<file path="src/rtl/traffic_pkg.sv">
// Shared types and constants for the two-road junction phase sequencer.
// PED_WALK is only reachable when PED_REQUEST_EN is defined.
package traffic_pkg;

    typedef enum logic [2:0] {
        NS_GREEN  = 3'd0,
        NS_YELLOW = 3'd1,
        CLR_A     = 3'd2,
        EW_GREEN  = 3'd3,
        EW_YELLOW = 3'd4,
        CLR_B     = 3'd5,
        PED_WALK  = 3'd6
    } state_t;

    localparam logic [2:0] LAMP_RED = 3'b100;
    localparam logic [2:0] LAMP_YEL = 3'b010;
    localparam logic [2:0] LAMP_GRN = 3'b001;

    localparam int unsigned T_GREEN_DEF  = 10;
    localparam int unsigned T_YELLOW_DEF = 3;
    localparam int unsigned T_ALLRED_DEF = 1;
    localparam int unsigned T_WALK_DEF   = 5;

    // delay_s would never time out on 0, so a zero duration becomes 1
    function automatic logic [31:0] clamp_dur(input int unsigned v);
        return (v == 0) ? 32'd1 : 32'(v);
    endfunction

endpackage

</file>
<file path="src/rtl/phase_delay_sel.sv">
// Maps the current phase to the 32-bit duration presented to delay_s.
// Unknown encodings get the all-red clearance time.
module phase_delay_sel
    import traffic_pkg::*;
#(
    parameter int unsigned T_GREEN  = T_GREEN_DEF,
    parameter int unsigned T_YELLOW = T_YELLOW_DEF,
    parameter int unsigned T_ALLRED = T_ALLRED_DEF,
    parameter int unsigned T_WALK   = T_WALK_DEF
) (
    input  state_t      state_i,
    output logic [31:0] delay_o
);

    always_comb begin
        delay_o = clamp_dur(T_ALLRED);
        case (state_i)
            NS_GREEN, EW_GREEN:   delay_o = clamp_dur(T_GREEN);
            NS_YELLOW, EW_YELLOW: delay_o = clamp_dur(T_YELLOW);
            CLR_A, CLR_B:         delay_o = clamp_dur(T_ALLRED);
            PED_WALK:             delay_o = clamp_dur(T_WALK);
            default:              delay_o = clamp_dur(T_ALLRED);
        endcase
    end

endmodule

</file>
<file path="src/rtl/traffic_light_fsm.sv">
// Two-road junction phase sequencer driving delay_s and the lamp outputs.
// Optional pedestrian walk phase is enabled by defining PED_REQUEST_EN.
module traffic_light_fsm
    import traffic_pkg::*;
#(
    parameter int unsigned T_GREEN  = T_GREEN_DEF,
    parameter int unsigned T_YELLOW = T_YELLOW_DEF,
    parameter int unsigned T_ALLRED = T_ALLRED_DEF,
    parameter int unsigned T_WALK   = T_WALK_DEF
) (
    input  logic        clk,
    input  logic        reset,
    input  logic        timeout,
    input  logic        ped_req,
    output logic [31:0] delay,
    output logic        tmr_rst,
    output logic [2:0]  ns_light,
    output logic [2:0]  ew_light,
    output logic        ped_walk
);

    state_t     state_q, state_d;
    logic       tmr_rst_q, blank_q;
    logic [2:0] ns_q, ns_d, ew_q, ew_d;
    logic       walk_d;
    logic       advance;

    // timeout from delay_s may still be high from the previous phase for
    // the restart cycle and the one after it
    assign advance = timeout && !tmr_rst_q && !blank_q;

`ifdef PED_REQUEST_EN
    logic ped_q, ped_d;
    logic ret_ew_q;
    logic walk_q;

    assign ped_d = ((state_d == PED_WALK && state_q != PED_WALK) ? 1'b0 : ped_q) | ped_req;
`else
    logic unused_ped;
    assign unused_ped = ped_req;
`endif

    always_ff @(posedge clk or posedge reset) begin
        if (reset) begin
            state_q   <= CLR_B;
            tmr_rst_q <= 1'b1;
            blank_q   <= 1'b1;
            ns_q      <= LAMP_RED;
            ew_q      <= LAMP_RED;
`ifdef PED_REQUEST_EN
            ped_q     <= 1'b0;
            ret_ew_q  <= 1'b0;
            walk_q    <= 1'b0;
`endif
        end else begin
            state_q   <= state_d;
            tmr_rst_q <= (state_d != state_q);
            blank_q   <= tmr_rst_q;
            ns_q      <= ns_d;
            ew_q      <= ew_d;
`ifdef PED_REQUEST_EN
            ped_q     <= ped_d;
            walk_q    <= walk_d;
            if (state_d == PED_WALK && state_q != PED_WALK)
                ret_ew_q <= (state_q == CLR_A);
`endif
        end
    end

    always_comb begin
        state_d = state_q;
        case (state_q)
            NS_GREEN:  if (advance) state_d = NS_YELLOW;
            NS_YELLOW: if (advance) state_d = CLR_A;
`ifdef PED_REQUEST_EN
            CLR_A:     if (advance) state_d = ped_q ? PED_WALK : EW_GREEN;
            CLR_B:     if (advance) state_d = ped_q ? PED_WALK : NS_GREEN;
            PED_WALK:  if (advance) state_d = ret_ew_q ? EW_GREEN : NS_GREEN;
`else
            CLR_A:     if (advance) state_d = EW_GREEN;
            CLR_B:     if (advance) state_d = NS_GREEN;
`endif
            EW_GREEN:  if (advance) state_d = EW_YELLOW;
            EW_YELLOW: if (advance) state_d = CLR_B;
            default:   state_d = CLR_B;
        endcase
    end

    // lamps decode from next-state so they flip on the same edge as the state
    always_comb begin
        ns_d   = LAMP_RED;
        ew_d   = LAMP_RED;
        walk_d = 1'b0;
        case (state_d)
            NS_GREEN:  ns_d = LAMP_GRN;
            NS_YELLOW: ns_d = LAMP_YEL;
            EW_GREEN:  ew_d = LAMP_GRN;
            EW_YELLOW: ew_d = LAMP_YEL;
`ifdef PED_REQUEST_EN
            PED_WALK:  walk_d = 1'b1;
`endif
            default:   ;
        endcase
    end

    phase_delay_sel #(
        .T_GREEN  (T_GREEN),
        .T_YELLOW (T_YELLOW),
        .T_ALLRED (T_ALLRED),
        .T_WALK   (T_WALK)
    ) u_dly (
        .state_i (state_q),
        .delay_o (delay)
    );

    assign tmr_rst  = tmr_rst_q;
    assign ns_light = ns_q;
    assign ew_light = ew_q;
`ifdef PED_REQUEST_EN
    assign ped_walk = walk_q;
`else
    logic unused_walk;
    assign unused_walk = walk_d;
    assign ped_walk    = 1'b0;
`endif

endmodule
</file>
<file path="config.mk">
export PLATFORM = asap7
export DESIGN_NAME = traffic_light_fsm
export DESIGN_NICKNAME = d
export VERILOG_FILES = /design/src/rtl/traffic_pkg.sv /design/src/rtl/phase_delay_sel.sv /design/src/rtl/traffic_light_fsm.sv
export SDC_FILE = /design/constraint.sdc
export NUM_CORES = 1
export LEC_CHECK = 0
export BUFFER_PORTS_ARGS = -buffer_cell BUFx2_ASAP7_75t_R
export CAP_MARGIN = 20
export CORE_ASPECT_RATIO = 1.1
export CORE_MARGIN = 1
export CORE_UTILIZATION = 49
export CORNER = TC
export CTS_CLUSTER_SIZE = 10
export DETAILED_ROUTE_END_ITERATION = 10
export GPL_TIMING_DRIVEN = 0
export PLACE_DENSITY = 0.85
export SKIP_CTS_REPAIR_TIMING = 1
export SYNTH_ARGS = -nofsm -noshare
export SYNTH_HDL_FRONTEND = slang
export SYNTH_SLANG_ARGS = --single-unit
</file>
<file path="constraint.sdc">
# times in ps, capacitances in fF
create_clock -name clk -period 430 [get_ports clk]
set_input_delay 21.5 -clock clk [delete_from_list [all_inputs] [get_ports clk]]
set_output_delay 21.5 -clock clk [all_outputs]
set_load 2 [all_outputs]
</file>
<file path="asap7_excerpts/config.mk">
# Some lines of asap7/config.mk
# The design's config.mk overrides what is set with ?=.
export DONT_USE_CELLS          = *x1p*_ASAP7* *xp*_ASAP7*
export DONT_USE_CELLS          += SDF* ICG*
export IO_PLACER_H             ?= M4
export IO_PLACER_V             ?= M5
export PLACE_DENSITY ?= 0.60
export MIN_ROUTING_LAYER       ?= M2
export MIN_CLK_ROUTING_LAYER   ?= M4
export MAX_ROUTING_LAYER       ?= M7
</file>
<file path="asap7_excerpts/tech.lef">
# Some lines of asap7/lef/asap7_tech_1x_201209.lef
LAYER M2
  TYPE ROUTING ;
  DIRECTION HORIZONTAL ;
  WIDTH 0.018 ;
  PITCH 0.045 0.036 ;
END M2
LAYER M3
  TYPE ROUTING ;
  DIRECTION VERTICAL ;
  PITCH 0.036 ;
  WIDTH 0.018 ;
END M3
LAYER M4
  TYPE ROUTING ;
  DIRECTION HORIZONTAL ;
  PITCH 0.048 ;
  WIDTH 0.024 ;
END M4
LAYER M5
  TYPE ROUTING ;
  DIRECTION VERTICAL ;
  PITCH 0.048 ;
  WIDTH 0.024 ;
END M5
LAYER M6
  TYPE ROUTING ;
  DIRECTION HORIZONTAL ;
  PITCH 0.064 ;
  WIDTH 0.032 ;
END M6
LAYER M7
  TYPE ROUTING ;
  DIRECTION VERTICAL ;
  PITCH 0.064 ;
  WIDTH 0.032 ;
  TYPE ROUTING ;
  DIRECTION VERTICAL ;
END M7
# Some lines of asap7/lef/asap7sc7p5t_28_R_1x_220121a.lef
SITE asap7sc7p5t
  CLASS CORE ;
  SIZE 0.054 BY 0.270 ;
END asap7sc7p5t
</file>
<file path="asap7_excerpts/setRC.tcl">
# Some lines of asap7/setRC.tcl
# kohm/um and fF/um, for estimates until the routed wires are extracted.
set_layer_rc -layer M2 -resistance 4.62311E-02 -capacitance 1.84542E-01
set_layer_rc -layer M3 -resistance 3.63251E-02 -capacitance 1.53955E-01
set_layer_rc -layer M4 -resistance 2.03083E-02 -capacitance 1.89434E-01
set_layer_rc -layer M5 -resistance 1.93005E-02 -capacitance 1.71593E-01
set_layer_rc -layer M6 -resistance 1.18619E-02 -capacitance 1.76146E-01
set_layer_rc -layer M7 -resistance 1.25311E-02 -capacitance 1.47030E-01
set_wire_rc -signal -resistance 3.23151E-02 -capacitance 1.73323E-01
set_wire_rc -clock -resistance 5.13971E-02 -capacitance 1.44549E-01
</file>
<file path="asap7_excerpts/cells.lib">
/* An excerpt, not the whole library; the values are those that the flow read. Cells: for some kinds
   of gate, the type with the most total area after synthesis of the first run. It also covers part
   of the worst setup path after synthesis of the first run. Delay tables are given for some arcs of
   that path. The other tables are samples, cut to their first index points. Units and nominal
   conditions, the same in each file, are given once. Other cells, attributes and tables are
   omitted. */
/* asap7/lib/NLDM/asap7sc7p5t_INVBUF_RVT_TT_nldm_220122.lib.gz */
library (asap7sc7p5t_INVBUF_RVT_TT_nldm_211120) {
  delay_model : table_lookup;
  capacitive_load_unit (1,ff);
  leakage_power_unit : "1pW";
  time_unit : "1ps";
  voltage_unit : "1V";
  input_threshold_pct_fall : 50;
  input_threshold_pct_rise : 50;
  nom_temperature : 25;
  nom_voltage : 0.7;
  output_threshold_pct_fall : 50;
  output_threshold_pct_rise : 50;
  slew_lower_threshold_pct_fall : 10;
  slew_lower_threshold_pct_rise : 10;
  slew_upper_threshold_pct_fall : 90;
  slew_upper_threshold_pct_rise : 90;
  operating_conditions (PVT_0P7V_25C) {
    process : 1;
    temperature : 25;
    voltage : 0.7;
  }
  power_lut_template (power_template_7x7_x1) {
    variable_1 : input_transition_time;
    variable_2 : total_output_net_capacitance;
  }
  cell (BUFx2_ASAP7_75t_R) {
    area : 0.0729;
    leakage_power () {
      value : 136.426;
    }
    pin (Y) {
      direction : output;
      function : "A";
      max_capacitance : 92.16;
      internal_power () {
        related_pin : "A";
        rise_power (power_template_7x7_x1) {
          index_1 ("5, 10, 20");
          index_2 ("1.44, 2.88");
          values ( \
            "0.173793, 0.182104", \
            "0.170148, 0.177769", \
            "0.162561, 0.167426" \
          );
        }
      }
    }
    pin (A) {
      direction : input;
      capacitance : 0.534279;
    }
  }
  cell (INVx1_ASAP7_75t_R) {
    area : 0.04374;
    leakage_power () {
      value : 51.1588;
    }
    pin (Y) {
      direction : output;
      function : "!A";
      max_capacitance : 46.08;
    }
    pin (A) {
      direction : input;
      capacitance : 0.619928;
    }
  }
}
/* asap7/lib/NLDM/asap7sc7p5t_OA_RVT_TT_nldm_211120.lib.gz */
library (asap7sc7p5t_OA_RVT_TT_nldm_211120) {
  cell (OA21x2_ASAP7_75t_R) {
    area : 0.10206;
    leakage_power () {
      value : 177.822;
    }
    pin (Y) {
      direction : output;
      function : "(A1 * B) + (A2 * B)";
      max_capacitance : 92.16;
    }
    pin (A1) {
      direction : input;
      capacitance : 0.554684;
    }
    pin (A2) {
      direction : input;
      capacitance : 0.584891;
    }
    pin (B) {
      direction : input;
      capacitance : 0.572654;
    }
  }
}
/* asap7/lib/NLDM/asap7sc7p5t_SEQ_RVT_TT_nldm_220123.lib */
library (asap7sc7p5t_SEQ_RVT_TT_nldm_220123) {
  lu_table_template (delay_template_7x7) {
    variable_1 : input_net_transition;
    variable_2 : total_output_net_capacitance;
  }
  power_lut_template (passive_power_template_7x1) {
    variable_1 : input_transition_time;
  }
  cell (DFFASRHQNx1_ASAP7_75t_R) {
    area : 0.37908;
    leakage_power () {
      value : 288.555;
    }
    pin (QN) {
      direction : output;
      function : "IQN";
      max_capacitance : 46.08;
      timing () {
        related_pin : "CLK";
        timing_sense : non_unate;
        timing_type : rising_edge;
        cell_fall (delay_template_7x7) {
          index_1 ("5, 10, 20, 40, 80, 160, 320");
          index_2 ("0.72, 1.44, 2.88, 5.76, 11.52, 23.04, 46.08");
          values ( \
            "52.3163, 58.133, 67.2161, 80.6453, 102.26, 141.037, 216.121", \
            "54.0278, 59.8579, 68.9454, 82.3745, 103.994, 142.767, 217.848", \
            "57.3852, 63.2169, 72.3062, 85.7377, 107.359, 146.133, 221.215", \
            "63.0432, 68.8819, 77.9739, 91.4094, 113.046, 151.79, 226.828", \
            "71.2421, 77.1001, 86.1947, 99.6339, 121.274, 160.028, 235.072", \
            "82.509, 88.3227, 97.4044, 110.844, 132.466, 171.227, 246.26", \
            "97.6352, 103.419, 112.47, 125.896, 147.549, 186.348, 261.403" \
          );
        }
      }
    }
    pin (CLK) {
      direction : input;
      capacitance : 0.462899;
      internal_power () {
        when : "(!D * !RESETN * !SETN * !QN)";
        rise_power (passive_power_template_7x1) {
          index_1 ("5, 10");
          values ( \
            "0.267014, 0.264108" \
          );
        }
      }
    }
    pin (D) {
      direction : input;
      capacitance : 0.561679;
    }
    pin (RESETN) {
      direction : input;
      capacitance : 0.73979;
    }
    pin (SETN) {
      direction : input;
      capacitance : 1.07945;
    }
    ff (IQN,IQNN) {
      clear : "!SETN";
      clocked_on : "CLK";
      next_state : "!D";
      preset : "!RESETN";
    }
  }
}
/* asap7/lib/NLDM/asap7sc7p5t_SIMPLE_RVT_TT_nldm_211120.lib.gz */
library (asap7sc7p5t_SIMPLE_RVT_TT_nldm_211120) {
  lu_table_template (delay_template_7x7_x1) {
    variable_1 : input_net_transition;
    variable_2 : total_output_net_capacitance;
  }
  cell (AND3x1_ASAP7_75t_R) {
    area : 0.08748;
    leakage_power () {
      value : 100.76;
    }
    pin (Y) {
      direction : output;
      function : "(A * B * C)";
      max_capacitance : 46.08;
    }
    pin (A) {
      direction : input;
      capacitance : 0.589755;
    }
    pin (B) {
      direction : input;
      capacitance : 0.553015;
    }
    pin (C) {
      direction : input;
      capacitance : 0.55229;
    }
  }
  cell (NAND2x2_ASAP7_75t_R) {
    area : 0.1458;
    pin (Y) {
      direction : output;
      function : "(!A) + (!B)";
      max_capacitance : 92.16;
      timing () {
        related_pin : "A";
        timing_sense : negative_unate;
        timing_type : combinational;
        cell_rise (delay_template_7x7_x1) {
          index_1 ("5, 10, 20, 40, 80, 160, 320");
          index_2 ("1.44, 2.88, 5.76, 11.52, 23.04, 46.08, 92.16");
          values ( \
            "10.308, 13.3441, 19.0595, 30.568, 53.4593, 99.1586, 190.513", \
            "12.0015, 14.9962, 20.89, 32.3737, 55.2773, 100.898, 192.259", \
            "15.6461, 18.69, 24.5359, 36.0475, 58.9927, 104.532, 195.885", \
            "21.1904, 25.2834, 32.0861, 43.7188, 66.3631, 112.205, 203.298", \
            "28.903, 34.6813, 43.8463, 58.3173, 81.7271, 126.992, 217.873", \
            "40.2223, 47.9293, 60.3941, 80.5302, 110.895, 157.637, 248.58", \
            "56.9282, 67.1518, 84.3181, 111.403, 153.341, 214.891, 310.729" \
          );
        }
      }
    }
    pin (A) {
      direction : input;
      capacitance : 1.92205;
    }
    pin (B) {
      direction : input;
      capacitance : 2.03952;
    }
  }
}
</file>
---- Use of the excerpt's cells after synthesis of the first run ----
cells by type
  cell              number  area (um^2)
  DFFASRHQNx1       11      4.170
  BUFx2             29      2.114
  OA21x2            5       0.510
  INVx1             11      0.481
  AND3x1            5       0.437
  NAND2x2           2       0.292
  other types (18)  22      2.420
  total             85      10.425

---- Slew, load and delay along the worst setup path after synthesis of the first run ----
No wires, ideal clock.
launch
  path type ............................... register -> register
  launch clock arrival .................... 0.0 ps
arc by arc
  cell         arc        edges         input transition (ps)  load (fF)  arc delay (ps)  arrival at the output (ps)
  DFFASRHQNx1  CLK -> QN  rise -> fall  0.0                    2.91       65.6            65.6
  AND3x4       A -> Y     fall -> fall  38.3                   3.67       36.2            101.8
  OR4x2        D -> Y     fall -> fall  13.4                   2.41       50.3            152.1
  NAND2x2      A -> Y     fall -> rise  20.8                   0.56       14.0            166.1
at the end point
  arrival ................................. 166.1 ps
  data required time ...................... 408.7 ps
  path slack .............................. 242.6 ps

==> metrics.cfg, run 1 <==
[floorplan]
core-area_um2=19.83
die_h_um=6.837
start_util=0.5257
die_area_um2=43.74
row_count=17
io-pin-count=44
die_w_um=6.397

[global_routing]
grt_use_total=0.05427
grt_pass1_vias=696
grt_pass1_wl_um=291
grt-ovfl-total=0
grt_max_degree=12

[pwr]
peakVddDrop_mv=3.639
p_total_mw=0.1892
p_per_area_mw_per_mm2=13220
p_leak_nw=11.15

[sta]
worst_slack_ps=201.0
skew_ps=3.199
rsz0062_at_grt=false
fin_crit_ps=229.0
fmax_ghz=4.367
slew_violations=0
slew_headroom=0.6639
tightest_slew_ps=107.5
final-setup-viol-count=0
tns_ps=0
finalHoldViolCount=0
timing.final.crit_share=0.5326

[placement]
dpl_cell_area_um2=14.03
dp_hpwl_um=152.8
portBuffers=13
pre_cts_ws_ps=237.3
gp_congestion=0.4660

[clock_network]
htree_levels=1
cts.sinks=11
clk-insertion-delay-late_ps=40
clock-root-buffer=BUFx2
path_clk_slew_ps=21
cts_buffer_depth=2
cts_made_buffers=3
cts_tree=built

[routing]
drc=0
wl_um=171
num_vias=698
dr.pass1.iters=2
vias_per_cell=4.011
dr.first_iter.drc_count=3
ant_nets=0
wl_per_cell_um=0.9828

[layout]
drive_above_1_share=0.4643
final_util=0.7221
n_antenna_cell=0
multiInputGateArea_um2=3.091
fin_area_um2=14.32
seq_area_um2=4.170
fillers=105
final_nets=145
syn2layout_area_growth_pct=37.34

[synthesis]
avgSynthCellArea_um2=0.1226
synth_most_common_cell=BUFx2
async_reset_ff_frac=1.000
syn-cell-area_um2=10.43
synthTopCellsByCount=BUFx2 (29), DFFASRHQNx1 (11), INVx1 (11)
synth_top_area_cell=DFFASRHQNx1
synth_cell_types=24
synth_ff_type=DFFASRHQNx1
yosys_warnings=1
ys_ff_latch=11
yosysSeqAreaShare=0.4000
synthCells=85
synth_area_leaders=DFFASRHQNx1 (40%), BUFx2 (20%), OA21x2 (4.9%), INVx1 (4.6%), AND3x1 (4.2%)
yosys.area.top_type_share=0.4000

[run_status]
status=complete, no violations

[critical_path]
crit_chain=BUFx6f, XNOR2x2, NAND2x2, INVx1, BUFx2
required_ps=409
crit_slowest_cell=DFFASRHQNx1
endpoint_kind=output pin
worst_setup_path_start_kind=register
ff2ff_path_depth=3
rrSetupSlack_ps=234
rr_startpoint=tmr_rst
arrival_ps=208
critPathKind=register to output pin
cp_slowest_stage_delay_ps=60
rr_endpoint=ew_light[1]
crit_fanout=9

[job]
cap_violations=0

[hold_path]
hold_class=input pin to async pin

==> power breakdown <==
part / switching [mW] / total, mW / internal [mW] / leakage [nW]
Clock: 0.00975 / 0.0192 / 0.00941 / 0.273
Combinational: 0.0584 / 0.116 / 0.0579 / 9.04
Sequential: 0.00663 / 0.0537 / 0.0471 / 1.84
==> per-stage QoR <==
| step | std cells | hold slack (ps) |
|---|---|---|
| 2_1_floorplan | 123 | 26.69 |
| 3_3_place_gp | 170 | 47.15 |
| 3_5_place_dp | 170 | 48.08 |
| 4_1_cts | 174 | 1.417 |
| 5_1_grt | 174 | 0.9171 |
| 6_report | 174 | 0.7216 |
==> flip-flops by register name, summed over array words and instances (netlist names) <==
| register | flops |
|---|---|
| state_q | 3 |
| tmr_rst | 1 |
| ew_light | 3 |
| ns_light | 3 |
| blank_q | 1 |
==> cells in the final DEF, fill, tap and decap left out, drive strengths merged <==
| master | instances |
|---|---|
| TIELO | 29 |
| INV | 12 |
| BUF | 49 |
| AND3 | 6 |
| NAND2 | 3 |
| OR4 | 2 |
| XNOR2 | 2 |
| NOR2 | 2 |
| NAND3 | 1 |
| OAI21 | 1 |
| AO21 | 1 |
| OR2 | 2 |
| TIEHI | 11 |
| OA21 | 5 |
| AND2 | 3 |
| DFFASRHQN | 11 |
==> how the worst max path moves through the flow <==
stage,slack [ps],endpoint,from,cells after the start
after floorplan,243,ew_light[1],tmr_rst,3
after global placement,239,ew_light[1],tmr_rst,3
after detailed placement,237,ew_light[1],tmr_rst,3
after CTS,200,delay[3],state_q[1],5
after global routing,192,delay[3],state_q[1],5
final,201,delay[3],state_q[1],5
==> worst max-delay path, delay by kind of cell, from the launching register on <==
kind          cells  cell delay, ps
simple gates      1              11
buf+inv           3              54
flops             1              60
xor+xnor          1              40
==> metal layers <==
metal  wire length [um]  vias to the layer above  global-route usage
M6                    0                        0                   0
M7                    0                        -                   0
M3                   75                       59              0.1066
M1                    -                      294                   -
M4                   20                       21             0.02097
M2                   57                      324              0.1024
M5                   18                        0             0.03874
==> final cells by class <==
class,count,area share
clock buffer,4,0.02037
tie,40,0.1222
buffer,32,0.1762
inverter,12,0.03870
tap,34,0.06925
multi-input combinational,28,0.2159
timing repair buffer,13,0.06619
sequential,11,0.2912
==> logic make-up (layout without fill, tap and decap cells) <==
logic type	after synthesis	after routing	synth area share
simple gates	19	19	0.1958
xor+xnor	2	2	0.03217
flops	11	11	0.4000
other cells	2	40	0.008392
buf+inv	44	61	0.2951
compound gates	7	7	0.06853
No activity file was read; power rests on OpenSTA's default activity.
==> run 2: changes to the inputs <==
- CORE_UTILIZATION: 49 -> 45
- PLACE_DENSITY: 0.85 -> 0.79
- clock period: 430 -> 220 ps (I/O delays scaled with it)
==> metrics.cfg, run 2 (synthesis results as in run 1) <==
[sta]
slew_violations=0
fin_crit_ps=211.8
worst_slack_ps=8.162
finalHoldViolCount=0
tightest_slew_ps=108.5
rsz0062_at_grt=false
final-setup-viol-count=0
tns_ps=0
slew_headroom=0.6610
timing.final.crit_share=0.9629
skew_ps=2.198
fmax_ghz=4.721

[routing]
num_vias=729
vias_per_cell=3.962
wl_per_cell_um=0.9130
ant_nets=0
dr.pass1.iters=2
wl_um=168
dr.first_iter.drc_count=4
drc=0

[layout]
fillers=130
final_nets=153
fin_cells=184
syn2layout_area_growth_pct=44.61
layout_commonest_cell=BUFx2
drive_above_1_share=0.4932
n_antenna_cell=0
final_cell_mix=BUFx2 (46), TIELOx1 (29), INVx1 (11), DFFASRHQNx1 (11), TIEHIx1 (11)

[global_routing]
grt_use_total=0.04470
grt_pass1_wl_um=258
grt_max_degree=12
grt-ovfl-total=0
grt_pass1_vias=649

[floorplan]
core-area_um2=22.05
die_h_um=7.048
row_count=18
io-pin-count=44
die_area_um2=46.44
die_w_um=6.589
start_util=0.4729

[critical_path]
critPathKind=register to output pin
worst_setup_path_start_kind=register
arrival_ps=201
endpoint_kind=output pin
crit_fanout=6
required_ps=209

[placement]
portBuffers=13
gp_congestion=0.4686
dp_cells=172
pre_cts_ws_ps=27.19
dp_hpwl_um=138.8

[clock_network]
clock-root-buffer=BUFx2
cts_buffer_depth=2
cts_tree=built
clk-insertion-delay-late_ps=40
cts_made_buffers=3
cts.sinks=11
htree_levels=1
path_clk_slew_ps=20

[job]
cap_violations=0

[hold_path]
hold_class=input pin to async pin

[pwr]
p_leak_nw=12.32
p_per_area_mw_per_mm2=26380
peakVddDrop_mv=8.363

[run_status]
status=complete, no violations

[run 2: cell types whose count changed in the layout (fill, tap and decap cells not counted)]
| cell | previous run | this run |
|---|---|---|
| BUFx3 | 0 | 8 |
[run 2: final timing paths]
check                                   end  slack (ps)  startpoint  depth (start not counted)
worst max-delay path               delay[3]           8  state_q[0]                          5
worst min-delay path            ew_light[1]           8       reset                          3
worst min register to register      blank_q          62     tmr_rst                          1
min in group clk                ew_light[1]          29     timeout                          4
worst max register to register  ew_light[1]          10  state_q[1]                          6
max in group asynchronous        state_q[2]         156       reset                          3
[run 2: critical path, cell delays in order, from the launching register on]
cell and delay [ps]:
DFFASRHQNx1 60, BUFx6f 22, XNOR2x2 37, NAND2x2 13
INVx1 8, BUFx3 19
[run 2: per-layer routing]
metal / wire, um / track usage / vias to the layer above
M4: 31 / 0.03217 / 24
M3: 78 / 0.08577 / 59
M7: 0 / 0 / -
M2: 45 / 0.06689 / 336
M1: - / - / 310
M5: 12 / 0.03782 / 0
M6: 0 / 0 / 0
[run 2: per-stage QoR]
step                      hold WS, ps  power [mW]    util  area [um^2]
after CTS                      -9.541      0.3708  0.6521        14.38
after detailed placement        37.23      0.3333  0.6389        14.08
after global routing            7.108      0.4139  0.6839        15.08
final                           7.954      0.3978  0.6839        15.08
after floorplan                 16.19      0.2908       -        12.09
after global placement          36.80      0.3308  0.6389        14.08
[run 2: layout make-up]
cell class | instances | area [um^2] | area share
plain buffers | 32 | 2.522 | 0.1673
clock buffers | 4 | 0.2916 | 0.01934
inverters | 12 | 0.5540 | 0.03675
multi-input cells | 28 | 3.091 | 0.2050
flip-flops and latches | 11 | 4.170 | 0.2766
well taps | 36 | 1.050 | 0.06963
tie cells | 40 | 1.750 | 0.1161
repair buffers | 21 | 1.648 | 0.1093
[run 2: power by group]
group | leakage (nW) | switching, mW | internal [mW]
clock network | 0.273 | 0.0188 | 0.0184
logic | 10.2 | 0.119 | 0.137
registers | 1.84 | 0.0128 | 0.0920
total | 12.3 | 0.151 | 0.247
